This run uses the IHP SG13G2 PDK with a modified .lib file. The gates' delay, capacitance and power values were changed, so the results differ from those of the original IHP SG13G2. The other PDK files (.lef, .gds, wire RC) are unchanged.

File: config.mk
export PLATFORM = ihp-sg13g2
export DESIGN_NAME = id_stage_pipe
export DESIGN_NICKNAME = d
export VERILOG_FILES = /design/src/rtl/id_stage_pipe.sv
export SDC_FILE = /design/constraint.sdc
export NUM_CORES = 1
export LEC_CHECK = 0
export ABC_CLOCK_PERIOD_IN_PS = 4620
export BUFFER_PORTS_ARGS = -buffer_cell sg13g2_buf_2
export CORE_UTILIZATION = 40
export CTS_CLUSTER_DIAMETER = 120
export DETAILED_ROUTE_END_ITERATION = 16
export HOLD_SLACK_MARGIN = 0.1
export LIB_FILES = /design/modified/sg13g2_stdcell_typ_1p20V_25C.lib
export PLACE_DENSITY_LB_ADDON = 0.15
export SYNTH_ARGS = -nofsm -noshare
export SYNTH_HDL_FRONTEND = slang
export SYNTH_SLANG_ARGS = --single-unit
File: constraint.sdc
create_clock -name clk -period 4.62 [get_ports clk]
set_clock_uncertainty 0.1 [all_clocks]
set_input_delay 0.924 -clock clk [delete_from_list [all_inputs] [get_ports clk]]
set_output_delay 0.924 -clock clk [all_outputs]
set_load 0.1 [all_outputs]
File: src/rtl/id_stage_pipe.sv
// id_stage_pipe: instruction decode stage with an internal register file,
// WB write-through bypass, load-use bubble insertion and a registered
// ID/EX slot.
//
// Handshakes: a beat moves across an interface on a rising edge when both
// valid and ready are high in the cycle before it. in_ready never depends
// on in_valid except through the hazard term; out_valid never drops
// without a transfer unless flush squashes the slot. flush beats all else:
// the slot empties and any incoming beat that cycle is taken and dropped.
module id_stage_pipe #(
   parameter int          DATA_W    = 16,
   parameter int          NREG      = 16,
   parameter bit          R0_ZERO   = 1'b1,
   parameter int          PC_W      = 16,
   parameter logic [3:0]  LOAD_OPC  = 4'hA,
   parameter logic [15:0] IMM8_MASK = 16'h0000
) (
   input  logic              clk,
   input  logic              rst,
   input  logic              in_valid,
   output logic              in_ready,
   input  logic [15:0]       in_instr,
   input  logic [PC_W-1:0]   in_pc,
   input  logic              flush,
   input  logic              wb_reg_write,
   input  logic [3:0]        wb_rd,
   input  logic [DATA_W-1:0] wb_rd_data,
   output logic              out_valid,
   input  logic              out_ready,
   output logic [3:0]        out_opcode,
   output logic [3:0]        out_rd,
   output logic [3:0]        out_rs1,
   output logic [3:0]        out_rs2,
   output logic [DATA_W-1:0] out_rs1_data,
   output logic [DATA_W-1:0] out_rs2_data,
   output logic [DATA_W-1:0] out_imm,
   output logic [PC_W-1:0]   out_pc,
   output logic              hazard_stall
);

   localparam logic [4:0] NREG_L = 5'(NREG);

   logic [DATA_W-1:0] r_regs [NREG];

   logic              r_out_valid;
   logic [3:0]        r_opcode;
   logic [3:0]        r_rd;
   logic [3:0]        r_rs1;
   logic [3:0]        r_rs2;
   logic [DATA_W-1:0] r_rs1_data;
   logic [DATA_W-1:0] r_rs2_data;
   logic [DATA_W-1:0] r_imm;
   logic [PC_W-1:0]   r_pc;

   logic              w_wb_eff;
   logic              w_slot_free;
   logic              w_hazard;
   logic              w_accept;
   logic [DATA_W-1:0] w_rs1_val;
   logic [DATA_W-1:0] w_rs2_val;
   logic [DATA_W-1:0] w_imm;

   // A WB write only counts if it targets an implemented, writable register
   assign w_wb_eff = wb_reg_write && ({1'b0, wb_rd} < NREG_L) &&
                     !(R0_ZERO && (wb_rd == 4'd0));

   assign w_slot_free = !r_out_valid || out_ready;

   // Load in the slot whose destination feeds either source of the incoming beat
   assign w_hazard = in_valid && r_out_valid && (r_opcode == LOAD_OPC) &&
                     !(R0_ZERO && (r_rd == 4'd0)) &&
                     ((r_rd == in_instr[7:4]) || (r_rd == in_instr[3:0]));

   assign in_ready     = flush || (w_slot_free && !w_hazard);
   assign hazard_stall = in_valid && w_hazard && w_slot_free && !flush;
   assign w_accept     = in_valid && in_ready;

   assign w_imm = IMM8_MASK[in_instr[15:12]] ? DATA_W'($signed(in_instr[7:0]))
                                             : DATA_W'($signed(in_instr[3:0]));

   // Operand read: unimplemented indices give 0, same-cycle WB write wins
   always_comb begin
      w_rs1_val = '0;
      w_rs2_val = '0;
      for (int k = 0; k < NREG; k++) begin
         if (in_instr[7:4] == 4'(k)) w_rs1_val = r_regs[k];
         if (in_instr[3:0] == 4'(k)) w_rs2_val = r_regs[k];
      end
      if (w_wb_eff && (wb_rd == in_instr[7:4])) w_rs1_val = wb_rd_data;
      if (w_wb_eff && (wb_rd == in_instr[3:0])) w_rs2_val = wb_rd_data;
   end

   // Register file write port
   always_ff @(posedge clk or posedge rst) begin
      if (rst) begin
         for (int k = 0; k < NREG; k++) r_regs[k] <= '0;
      end else if (w_wb_eff) begin
         for (int k = 0; k < NREG; k++) begin
            if (wb_rd == 4'(k)) r_regs[k] <= wb_rd_data;
         end
      end
   end

   // ID/EX slot: flush, then load, then drain, else hold with operand refresh
   always_ff @(posedge clk or posedge rst) begin
      if (rst) begin
         r_out_valid <= 1'b0;
         r_opcode    <= '0;
         r_rd        <= '0;
         r_rs1       <= '0;
         r_rs2       <= '0;
         r_rs1_data  <= '0;
         r_rs2_data  <= '0;
         r_imm       <= '0;
         r_pc        <= '0;
      end else if (flush) begin
         r_out_valid <= 1'b0;
      end else if (w_accept) begin
         r_out_valid <= 1'b1;
         r_opcode    <= in_instr[15:12];
         r_rd        <= in_instr[11:8];
         r_rs1       <= in_instr[7:4];
         r_rs2       <= in_instr[3:0];
         r_rs1_data  <= w_rs1_val;
         r_rs2_data  <= w_rs2_val;
         r_imm       <= w_imm;
         r_pc        <= in_pc;
      end else if (w_slot_free) begin
         r_out_valid <= 1'b0;
      end else begin
         if (w_wb_eff && (wb_rd == r_rs1)) r_rs1_data <= wb_rd_data;
         if (w_wb_eff && (wb_rd == r_rs2)) r_rs2_data <= wb_rd_data;
      end
   end

   assign out_valid    = r_out_valid;
   assign out_opcode   = r_opcode;
   assign out_rd       = r_rd;
   assign out_rs1      = r_rs1;
   assign out_rs2      = r_rs2;
   assign out_rs1_data = r_rs1_data;
   assign out_rs2_data = r_rs2_data;
   assign out_imm      = r_imm;
   assign out_pc       = r_pc;

endmodule

File: ihp-sg13g2_excerpts/config.mk
# Excerpt of ihp-sg13g2/config.mk
# The design's config.mk overrides what is set with ?=.
export DONT_USE_CELLS += \
sg13g2_lgcp_1 \
sg13g2_sighold \
sg13g2_slgcp_1 \
sg13g2_dfrbp_2
export MIN_ROUTING_LAYER    ?= Metal2
export MAX_ROUTING_LAYER    ?= Metal5
File: ihp-sg13g2_excerpts/tech.lef
# Excerpt of ihp-sg13g2/lef/sg13g2_tech.lef
LAYER Metal1
  TYPE ROUTING ;
  DIRECTION HORIZONTAL ;
  PITCH 0.42 ;
  WIDTH 0.16 ;
END Metal1
LAYER Metal2
  TYPE ROUTING ;
  DIRECTION VERTICAL ;
  PITCH 0.48 ;
  WIDTH 0.20 ;
END Metal2
LAYER Metal3
  TYPE ROUTING ;
  DIRECTION HORIZONTAL ;
  PITCH 0.42 ;
  WIDTH 0.20 ;
END Metal3
LAYER Metal4
  TYPE ROUTING ;
  DIRECTION VERTICAL ;
  PITCH 0.48 ;
  WIDTH 0.20 ;
END Metal4
LAYER Metal5
  TYPE ROUTING ;
  DIRECTION HORIZONTAL ;
  PITCH 0.42 ;
  WIDTH 0.20 ;
END Metal5
# Excerpt of ihp-sg13g2/lef/sg13g2_stdcell.lef
SITE CoreSite
  CLASS CORE ;
  SIZE 0.48 BY 3.78 ;
END CoreSite
File: ihp-sg13g2_excerpts/setRC.tcl
# Excerpt of ihp-sg13g2/setRC.tcl
# kohm/um and pF/um, for estimates until the routed wires are extracted.
set_layer_rc -layer Metal2 -resistance 2.53519E-03 -capacitance 1.69121E-04
set_layer_rc -layer Metal3 -resistance 1.54329E-03 -capacitance 1.82832E-04
set_layer_rc -layer Metal4 -resistance 6.31424E-04 -capacitance 1.66454E-04
set_layer_rc -layer Metal5 -resistance 6.84051E-04 -capacitance 8.57431E-05
set_wire_rc -signal -resistance 2.07259E-03 -capacitance 1.73072E-04
set_wire_rc -clock -resistance 2.48603E-03 -capacitance 1.44812E-04
File: ihp-sg13g2_excerpts/modified/cells.lib
/* modified .lib (not the original values) */
/* Excerpt of the modified library that the flow read. It holds, for a selection of cell families,
   the type with the most instances after synthesis. Some cells of the worst setup path after layout
   are included. Delay tables are given for some arcs of that path, cut to the rows and columns near
   its slews and loads. Of an arc's conditions, only those that set its delay on the path are kept.
   Further tables are examples, with their first few index points only. Everything else is left out.
   */
/* /design/modified/sg13g2_stdcell_typ_1p20V_25C.lib (modified) */
library (sg13g2_stdcell_typ_1p20V_25C) {
  delay_model : table_lookup;
  capacitive_load_unit (1,pf);
  leakage_power_unit : "1pW";
  time_unit : "1ns";
  voltage_unit : "1V";
  input_threshold_pct_fall : 50;
  input_threshold_pct_rise : 50;
  nom_voltage : 1.2;
  output_threshold_pct_fall : 50;
  output_threshold_pct_rise : 50;
  slew_lower_threshold_pct_fall : 20;
  slew_lower_threshold_pct_rise : 20;
  slew_upper_threshold_pct_fall : 80;
  slew_upper_threshold_pct_rise : 80;
  power_lut_template (POWER_7x7ds1) {
    variable_1 : input_transition_time;
    variable_2 : total_output_net_capacitance;
  }
  lu_table_template (TIMING_DELAY_7x7ds1) {
    variable_1 : input_net_transition;
    variable_2 : total_output_net_capacitance;
  }
  power_lut_template (passive_POWER_7x1ds1) {
    variable_1 : input_transition_time;
  }
  cell (sg13g2_a21o_1) {
    area : 12.7008;
    pin (X) {
      direction : "output";
      function : "((A1*A2)+B1)";
      timing () {
        related_pin : "B1";
        timing_sense : positive_unate;
        timing_type : combinational;
        when : "(A1 * !A2)";
        cell_fall (TIMING_DELAY_7x7ds1) {
          index_1 ("0.0186, 0.0966");
          index_2 ("0.001, 0.0234");
          values ( \
            "0.0685066, 0.117612", \
            "0.093138, 0.142527" \
          );
        }
      }
    }
    pin (A1) {
      direction : "input";
      capacitance : 0.00211971;
    }
    pin (A2) {
      direction : "input";
      capacitance : 0.00218973;
    }
    pin (B1) {
      direction : "input";
      capacitance : 0.00205267;
    }
  }
  cell (sg13g2_a22oi_1) {
    area : 10.8486;
    cell_leakage_power : 90.2623;
    pin (Y) {
      direction : "output";
      function : "!((A1*A2)+(B1*B2))";
      internal_power () {
        related_pin : "B2";
        rise_power (POWER_7x7ds1) {
          index_1 ("0.0186, 0.0966");
          index_2 ("0.001, 0.0234, 0.039");
          values ( \
            "0.00267612, 0.00292882, 0.00291662", \
            "0.00240226, 0.00269498, 0.00275746" \
          );
        }
      }
    }
    pin (A1) {
      direction : "input";
      capacitance : 0.00242082;
    }
    pin (A2) {
      direction : "input";
      capacitance : 0.00241464;
    }
    pin (B1) {
      direction : "input";
      capacitance : 0.00236954;
    }
    pin (B2) {
      direction : "input";
      capacitance : 0.002352;
    }
  }
  cell (sg13g2_and2_1) {
    area : 9.072;
    cell_leakage_power : 97.7031;
    pin (X) {
      direction : "output";
      function : "(A*B)";
      timing () {
        related_pin : "A";
        timing_sense : positive_unate;
        timing_type : combinational;
        cell_rise (TIMING_DELAY_7x7ds1) {
          index_1 ("0.0186, 0.0966, 0.174");
          index_2 ("0.001, 0.0234");
          values ( \
            "0.0629826, 0.128328", \
            "0.0935628, 0.159833", \
            "0.11363, 0.180685" \
          );
        }
      }
    }
    pin (A) {
      direction : "input";
      capacitance : 0.00200862;
    }
    pin (B) {
      direction : "input";
      capacitance : 0.00200353;
    }
  }
  cell (sg13g2_buf_1) {
    area : 7.2576;
    cell_leakage_power : 116.936;
    pin (X) {
      direction : "output";
      function : "A";
    }
    pin (A) {
      direction : "input";
      capacitance : 0.00237656;
    }
  }
  cell (sg13g2_buf_2) {
    area : 9.072;
    pin (X) {
      direction : "output";
      function : "A";
      timing () {
        related_pin : "A";
        timing_sense : positive_unate;
        timing_type : combinational;
        cell_rise (TIMING_DELAY_7x7ds1) {
          index_1 ("0.0186, 0.0966");
          index_2 ("0.078, 0.1296");
          values ( \
            "0.129175, 0.183858", \
            "0.158414, 0.213059" \
          );
        }
      }
    }
    pin (A) {
      direction : "input";
      capacitance : 0.00275022;
    }
  }
  cell (sg13g2_dfrbpq_1) {
    area : 48.9888;
    cell_leakage_power : 398.202;
    pin (Q) {
      direction : "output";
      function : "IQ";
      timing () {
        related_pin : "CLK";
        timing_sense : non_unate;
        timing_type : rising_edge;
        cell_rise (TIMING_DELAY_7x7ds1) {
          index_1 ("0.0186, 0.0966");
          index_2 ("0.001, 0.0234, 0.039");
          values ( \
            "0.12505, 0.177245, 0.211898", \
            "0.155106, 0.207762, 0.242507" \
          );
        }
      }
    }
    pin (CLK) {
      direction : "input";
      capacitance : 0.0026312;
      internal_power () {
        rise_power (passive_POWER_7x1ds1) {
          index_1 ("0.0186, 0.0966, 0.174");
          values ( \
            "0.012041, 0.0116199, 0.0116487" \
          );
        }
      }
    }
    pin (D) {
      direction : "input";
      capacitance : 0.00134864;
    }
    pin (RESET_B) {
      direction : "input";
      capacitance : 0.00483233;
    }
    ff (IQ,IQN) {
      clear : "RESET_B'";
      clocked_on : "CLK";
      next_state : "D";
    }
  }
  cell (sg13g2_inv_1) {
    area : 5.4432;
    cell_leakage_power : 34.6518;
    pin (Y) {
      direction : "output";
      function : "!(A)";
      timing () {
        related_pin : "A";
        timing_sense : negative_unate;
        timing_type : combinational;
        cell_rise (TIMING_DELAY_7x7ds1) {
          index_1 ("0.0186, 0.0966");
          index_2 ("0.001, 0.0234");
          values ( \
            "0.013984, 0.0577299", \
            "0.0270867, 0.0866177" \
          );
        }
      }
    }
    pin (A) {
      direction : "input";
      capacitance : 0.00329757;
    }
  }
  cell (sg13g2_mux2_1) {
    area : 18.144;
    cell_leakage_power : 137.95;
    pin (X) {
      direction : "output";
      function : "(!S*A0)+(S*A1)";
      timing () {
        related_pin : "A0";
        timing_sense : positive_unate;
        timing_type : combinational;
        cell_rise (TIMING_DELAY_7x7ds1) {
          index_1 ("0.0186, 0.0966, 0.174");
          index_2 ("0.001, 0.0234");
          values ( \
            "0.0474351, 0.0898365", \
            "0.068758, 0.111359", \
            "0.083268, 0.126405" \
          );
        }
      }
      internal_power () {
        related_pin : "S";
        rise_power (POWER_7x7ds1) {
          index_1 ("0.0186, 0.0966, 0.174");
          index_2 ("0.001, 0.0234");
          values ( \
            "0.010166, 0.0105923", \
            "0.0100637, 0.0104683", \
            "0.0100287, 0.0103541" \
          );
        }
      }
    }
    pin (A0) {
      direction : "input";
      capacitance : 0.00269713;
    }
    pin (A1) {
      direction : "input";
      capacitance : 0.00279807;
    }
    pin (S) {
      direction : "input";
      capacitance : 0.0048988;
    }
  }
  cell (sg13g2_nand2b_2) {
    area : 14.5152;
    pin (Y) {
      direction : "output";
      function : "!(!A_N*B)";
      timing () {
        related_pin : "A_N";
        timing_sense : positive_unate;
        timing_type : combinational;
        cell_fall (TIMING_DELAY_7x7ds1) {
          index_1 ("0.0186, 0.0966");
          index_2 ("0.001, 0.0468, 0.078");
          values ( \
            "0.074108, 0.165645, 0.224377", \
            "0.107701, 0.199435, 0.258243" \
          );
        }
      }
    }
    pin (A_N) {
      direction : "input";
      capacitance : 0.00237565;
    }
    pin (B) {
      direction : "input";
      capacitance : 0.00606491;
    }
  }
  cell (sg13g2_nand3_1) {
    area : 9.072;
    cell_leakage_power : 102.006;
    pin (Y) {
      direction : "output";
      function : "!(A*B*C)";
    }
    pin (A) {
      direction : "input";
      capacitance : 0.00311015;
    }
    pin (B) {
      direction : "input";
      capacitance : 0.00325025;
    }
    pin (C) {
      direction : "input";
      capacitance : 0.0032175;
    }
  }
  cell (sg13g2_nor2b_1) {
    area : 9.072;
    cell_leakage_power : 71.6419;
    pin (Y) {
      direction : "output";
      function : "!(A+!B_N)";
      timing () {
        related_pin : "A";
        timing_sense : negative_unate;
        timing_type : combinational;
        cell_rise (TIMING_DELAY_7x7ds1) {
          index_1 ("0.0186, 0.0966");
          index_2 ("0.001, 0.0234");
          values ( \
            "0.0236657, 0.112619", \
            "0.0390302, 0.136251" \
          );
        }
      }
    }
    pin (A) {
      direction : "input";
      capacitance : 0.0026896;
    }
    pin (B_N) {
      direction : "input";
      capacitance : 0.00208466;
    }
  }
  cell (sg13g2_o21ai_1) {
    area : 9.072;
    cell_leakage_power : 78.5168;
    pin (Y) {
      direction : "output";
      function : "!((A1+A2)*B1)";
      timing () {
        related_pin : "A1";
        timing_sense : negative_unate;
        timing_type : combinational;
        cell_rise (TIMING_DELAY_7x7ds1) {
          index_1 ("0.0186, 0.0966, 0.174");
          index_2 ("0.001, 0.0234, 0.039");
          values ( \
            "0.0481259, 0.161011, 0.238308", \
            "0.0686508, 0.184343, 0.261844", \
            "0.0819965, 0.204311, 0.282095" \
          );
        }
      }
    }
    pin (A1) {
      direction : "input";
      capacitance : 0.00333783;
    }
    pin (A2) {
      direction : "input";
      capacitance : 0.00330719;
    }
    pin (B1) {
      direction : "input";
      capacitance : 0.00317753;
    }
  }
  cell (sg13g2_or2_1) {
    area : 9.072;
    cell_leakage_power : 102.257;
    pin (X) {
      direction : "output";
      function : "(A+B)";
    }
    pin (A) {
      direction : "input";
      capacitance : 0.00291312;
    }
    pin (B) {
      direction : "input";
      capacitance : 0.0027106;
    }
  }
  cell (sg13g2_or4_1) {
    area : 14.5152;
    pin (X) {
      direction : "output";
      function : "(A+B+C+D)";
      timing () {
        related_pin : "A";
        timing_sense : positive_unate;
        timing_type : combinational;
        cell_fall (TIMING_DELAY_7x7ds1) {
          index_1 ("0.0186, 0.0966");
          index_2 ("0.001, 0.0234");
          values ( \
            "0.167692, 0.245963", \
            "0.191259, 0.26951" \
          );
        }
      }
    }
    pin (A) {
      direction : "input";
      capacitance : 0.00305366;
    }
    pin (B) {
      direction : "input";
      capacitance : 0.00294664;
    }
    pin (C) {
      direction : "input";
      capacitance : 0.00290798;
    }
    pin (D) {
      direction : "input";
      capacitance : 0.0028111;
    }
  }
  cell (sg13g2_xor2_1) {
    area : 14.5152;
    cell_leakage_power : 105.346;
    pin (X) {
      direction : "output";
      function : "(A^B)";
      timing () {
        related_pin : "A";
        timing_sense : non_unate;
        timing_type : combinational;
        cell_rise (TIMING_DELAY_7x7ds1) {
          index_1 ("0.0186, 0.0966");
          index_2 ("0.001, 0.0234, 0.039");
          values ( \
            "0.0387593, 0.12584, 0.185482", \
            "0.0576441, 0.147686, 0.207522" \
          );
        }
      }
    }
    pin (A) {
      direction : "input";
      capacitance : 0.00528565;
    }
    pin (B) {
      direction : "input";
      capacitance : 0.00472476;
    }
  }
}
# results with the modified .lib
# Yosys cells after proc, flatten, opt, wreduce, memory -nomap -nowiden
# Memory sizes are Yosys's and may differ from the RTL's.
# Cells that the tools add are included.
# classes
n_lt_le_gt_ge	1
eq_ne	53
n_mux	45
bitwise	1
reduce_logical	48
# op_table
operator	count
16-bit 2-to-1 mux	41
4-bit == test, second input constant	25
4-bit by 3-bit == test with 1-bit output, second input constant	12
2-bit AND reduction	17
4-bit by 2-bit == test with 1-bit output, second input constant	6
4-bit == test	6
4-bit zero test	4
1-bit logical AND	14
4-bit by 1-bit == test with 1-bit output, second input constant	3
3-bit AND reduction	2
1-bit zero test	5
4-bit by 5-bit < comparator with 1-bit output, second input constant	1
1-bit 2-to-1 mux	4
2-bit nonzero test	2
1-bit logical OR	3
3-bit nonzero test	1
2-bit by 1-bit inequality test with 1-bit output, second input constant	1
1-bit NOT	1
# word_totals
register_bits	337
mem_bits_ro	16
word_cells	174
mem_count	1
# memory_table
name	words	word_bits	rd	rd_clocked_by_memory_dff	wr	line	rtl
(name not given)	16	1	1	0	0	78	assign w_imm = IMM8_MASK[in_instr[15:12]] ? DATA_W'($signed(in_instr[7:0]))

# Longest topological paths before layout
# logic_depth
depth_word	19
ltp_mapped	10
ltp_nobuf	6

# Least setup slack after synthesis
# No wires, ideal clock.
# synth_timing
path_kind	input to output
start	input flush
end	output hazard_stall
t_arrival_ns	1.836
setup_slack_ns	1.760
path_stages	5
path_buffers	1
path_cell_list	nand2b_2 or4_1 a21o_1 buf_4 a21oi_1
# synth_between
elab_chain_cells	2
# synth_lines
element	line	rtl
start: declaration	24	input logic flush,
1-bit zero test	75	assign hazard_stall = in_valid && w_hazard && w_slot_free && !flush;
1-bit logical AND	75	
end: declaration	38	output logic hazard_stall
# No other way between the ends.

# Worst setup path after layout
# Same ends and word-level chain as after synthesis.

# Cells and area after synthesis, for the excerpt's cell types
# synth_cells_by_type
cell	count	total_area_um2
dfrbpq_1	305	14941.6
mux2_1	296	5370.6
a22oi_1	183	1985.3
o21ai_1	78	707.6
buf_1	76	551.6
buf_2	62	562.5
and2_1	54	489.9
nand3_1	48	435.5
nor2b_1	36	326.6
xor2_1	16	232.2
inv_1	13	70.8
a21o_1	7	88.9
or2_1	3	27.2
nand2b_2	1	14.5
or4_1	1	14.5
other types (18)	301	3324.0
total	1480	29143.2

# Cell delays on the worst setup path of the routed design
# Loads are pin plus wire capacitance. Wire resistance can move a delay away from a plain table lookup.
# layout_launch
path_kind	input to output
port_arrival_ns	0.9240
# layout_arcs
cell	pins	edge_in_out	wire_delay_in_ns	input_slew_ns	fanout	output_load_pF	arc_delay_ns	out_arrival_ns
buf_2	A -> X	fall -> fall	0.0001	0.0001	3	0.0133	0.0523	0.9763
nand2b_2	A_N -> Y	fall -> fall	0.0002	0.0242	5	0.0200	0.1144	1.0909
or4_1	A -> X	fall -> fall	0.0001	0.0662	2	0.0075	0.2049	1.2959
a21o_1	B1 -> X	fall -> fall	0.0000	0.0491	5	0.0192	0.1178	1.4138
a21oi_1	B1 -> Y	fall -> rise	0.0001	0.0582	1	0.0041	0.0587	1.4726
buf_2	A -> X	rise -> rise	0.0000	0.0499	1	0.1054	0.1687	1.6413
# layout_path_end
t_arrival_ns	1.6432
required_time_ns	3.5960
setup_slack_ns	1.9528

# results with the modified .lib
==> qor.txt <==
Max-fanout violation count: 0
# resized after CTS: 0
Initial Utilization: 40.34%
Setup TNS: 0 ps
Syn_area_per_cell: 19.70 um2
Power share of the clock group: 31.7%
Worst-margin pin slew: 643.6 ps
Power Density: 293.4 nW/um2
Vias in the first global route: 13543
Worst hold slack: 119.2 ps
Final setup viols: 0
Flops & latches, synth: 305
Mapped Cells: 1480
# Taps: 0
Initial antenna violation count: 0
PortBufs: 140
Period utilization: 57.73%
Min cycle time layout: 2667 ps
CTS root buffer: buf_8
Distinct cells, synth: 33
Setup CP Type: in2out
Status: completed
Final hold vios: 0
Crit-path most repeated cell: buf_2
DRC: 0
GRT Overall Usage: 12.12%
CTS Hold Bufs: 0
Register area: 14940 um2
Nets: 1749
CP cell instances: buf_2 > nand2b_2 > or4_1 > a21o_1 > a21oi_1 > buf_2
# IOs: 141
Clk sink count: 305
DPL Wire Length: 66.83 mm
Share of the yosys chip area belonging to registers: 51.27%
Worst-path clk slew: 20 ps
Combinational share of power: 14.6%
RSZ-0062 raised after global routing: false
CP max FO: 5
Clock latency on the worst-skew pair: 240 ps
Internal Power: 7.480 mW
Total length of routed wires: 88.35 mm
Synth warn: 1
Most frequent cells in the layout: 305 x dfrbpq_1, 296 x mux2_1, 200 x buf_1
Die width: 305.0 um
Area of the multi-input gates: 12280 um2
Hold WC Path Type: reg2reg
Gr ovfl total: 0
Worst path max stage delay: 200 ps
Core area: 72270 um2
Post-Syn Area: 29150 um2
DR vias: 13685
Psw: 1.932 mW
Syn nets: 1538
Clk buf depth: 3
Maximum vdd drop: 0.007161 V
Commonest non-fill, non-tap cell in the layout: dfrbpq_1
CTS tree: built
Postcts setup bufs: 0
Worst Path Arrival: 1640 ps
Largest net degree at the start of global routing: 9
Fillcell total: 4158
LEAKAGE: 1820 nW
Worst rel slew slack: 74.33%
Total CTS buffers: 48
# diodes: 0
H-tree level count: 3
Critical path capture point type: output pin
Placer Congestion: 0.5672
DR pass1 iterations: 5
FP Rows: 71
Chip height: 305.0 um
Max Freq: 0.3749 GHz
Required @ worst endpoint: 3600 ps
CP Launch Type: primary input
Reg power frac: 53.6%
First DRT Iteration DRCs: 1298
Slowest CP cell: or4_1
Die footprint: 93000 um2
Routed Antenna Nets: 0
First-pass GRT wire length: 122.8 mm
Maxcap violations: 0
Share of cells above drive strength 1: 12.71%
Final Max Slew Viols: 0
Net Sw Frac: 20.53%
Via density per instance: 8.088
WL per Instance: 52.22 um
Syn-to-layout area delta: 10.09%
state kept, by name, indices dropped and copies added (netlist names):
signal and flops:
r_regs 240, out_pc 16, out_rs1_data 16, out_rs2_data 16
out_opcode 4, out_rd 4, out_rs1 4, out_rs2 3
out_imm 1, out_valid 1
cell families (layout without fill, tap and decap cells):
| logic type | after synthesis | count (layout) | synth area share (%) |
|---|---|---|---|
| simple gates | 361 | 361 | 11.61 |
| flops | 305 | 305 | 51.27 |
| compound gates | 302 | 302 | 10.87 |
| mux | 296 | 296 | 18.43 |
| buf+inv | 192 | 404 | 6.630 |
| xor+xnor | 24 | 24 | 1.195 |
stage by stage:
| stage | power, mW | utilization [%] | setup slack [ps] | cell area [um2] | instances |
|---|---|---|---|---|---|
| floorplan | 6.024 | - | 203.6 | 29150 | 1480 |
| global placement | 6.429 | 41.53 | 1963 | 30010 | 1641 |
| detailed placement | 6.428 | 41.53 | 1957 | 30010 | 1641 |
| CTS | 9.402 | 44.41 | 1952 | 32090 | 1692 |
| global route | 9.631 | 44.41 | 1896 | 32090 | 1692 |
| finish | 9.414 | 44.41 | 1953 | 32090 | 1692 |
cells in the mapped netlist:
| cell type | n | area, um2 |
|---|---|---|
| a21o_1 | 7 | 88.91 |
| a21oi_1 | 20 | 181.4 |
| a21oi_2 | 1 | 14.52 |
| a221oi_1 | 13 | 188.7 |
| a22oi_1 | 183 | 1985 |
| and2_1 | 54 | 489.9 |
| and3_1 | 11 | 139.7 |
| and4_1 | 2 | 29.03 |
| buf_1 | 76 | 551.6 |
| buf_16 | 2 | 90.72 |
| buf_2 | 62 | 562.5 |
| buf_4 | 29 | 420.9 |
| buf_8 | 10 | 235.9 |
| dfrbpq_1 | 305 | 14940 |
| inv_1 | 13 | 70.76 |
| mux2_1 | 296 | 5371 |
| nand2_1 | 43 | 312.1 |
| nand2_2 | 20 | 217.7 |
| nand2b_1 | 28 | 254.0 |
| nand2b_2 | 1 | 14.52 |
| nand3_1 | 48 | 435.5 |
| nand3b_1 | 6 | 76.20 |
| nand4_1 | 35 | 381.0 |
| nor2_1 | 27 | 196.0 |
| nor2_2 | 2 | 21.77 |
| nor2b_1 | 36 | 326.6 |
| nor3_1 | 17 | 154.2 |
| nor4_1 | 27 | 293.9 |
| o21ai_1 | 78 | 707.6 |
| or2_1 | 3 | 27.22 |
| or4_1 | 1 | 14.52 |
| xnor2_1 | 8 | 116.1 |
| xor2_1 | 16 | 232.2 |
metal layers:
metal / global-route usage [%] / up-vias / routed length, um
Metal1: - / 6057 / -
Metal5: 0.1215 / - / 600
Metal4: 1.285 / 77 / 7889
Metal2: 27.43 / 6632 / 38740
Metal3: 20.37 / 919 / 41120
path summary, 6_finish.rpt:
kind / start / slack (ps) / end / cells past startpoint
hold / removal: out_rs1_data[0]$_DFFE_PP0P_ / 120 / out_rs1_data[0]$_DFFE_PP0P_ / 2
setup / recovery: flush / 1950 / hazard_stall / 6
setup reg to reg: out_rd[0]$_DFFE_PP0P_ / 2960 / out_rs2_data[3]$_DFFE_PP0P_ / 7
max in group asynchronous: rst / 2610 / out_rs2_data[12]$_DFFE_PP0P_ / 8
hold reg to reg: out_rs1_data[0]$_DFFE_PP0P_ / 120 / out_rs1_data[0]$_DFFE_PP0P_ / 2
min in group asynchronous: rst / 1020 / r_regs[182]$_DFFE_PP0P_ / 3
cell type report:
| class | instances | area share (%) |
|---|---|---|
| Timing Repair Buffer | 340 | 8.481 |
| Clock buffer | 51 | 6.485 |
| Inverter | 13 | 0.2205 |
| Multi-Input combinational cell | 983 | 38.25 |
| Sequential cell | 305 | 46.56 |
worst max-delay path, delay by kind of cell:
| kind | cells | cell delay, ps |
|---|---|---|
| compound gates | 2 | 180 |
| simple gates | 2 | 310 |
| buf+inv | 2 | 220 |
power groups by stage:
stage	logic [mW]	clock network, mW	registers, mW
3_3_place_gp	1.36	0	5.06
6_report	1.38	2.98	5.05
4_1_cts	1.37	2.99	5.04
3_5_place_dp	1.37	0	5.06
2_1_floorplan	0.762	0	5.26
5_1_grt	1.45	3.09	5.10
No activity file was read; power rests on OpenSTA's default activity.
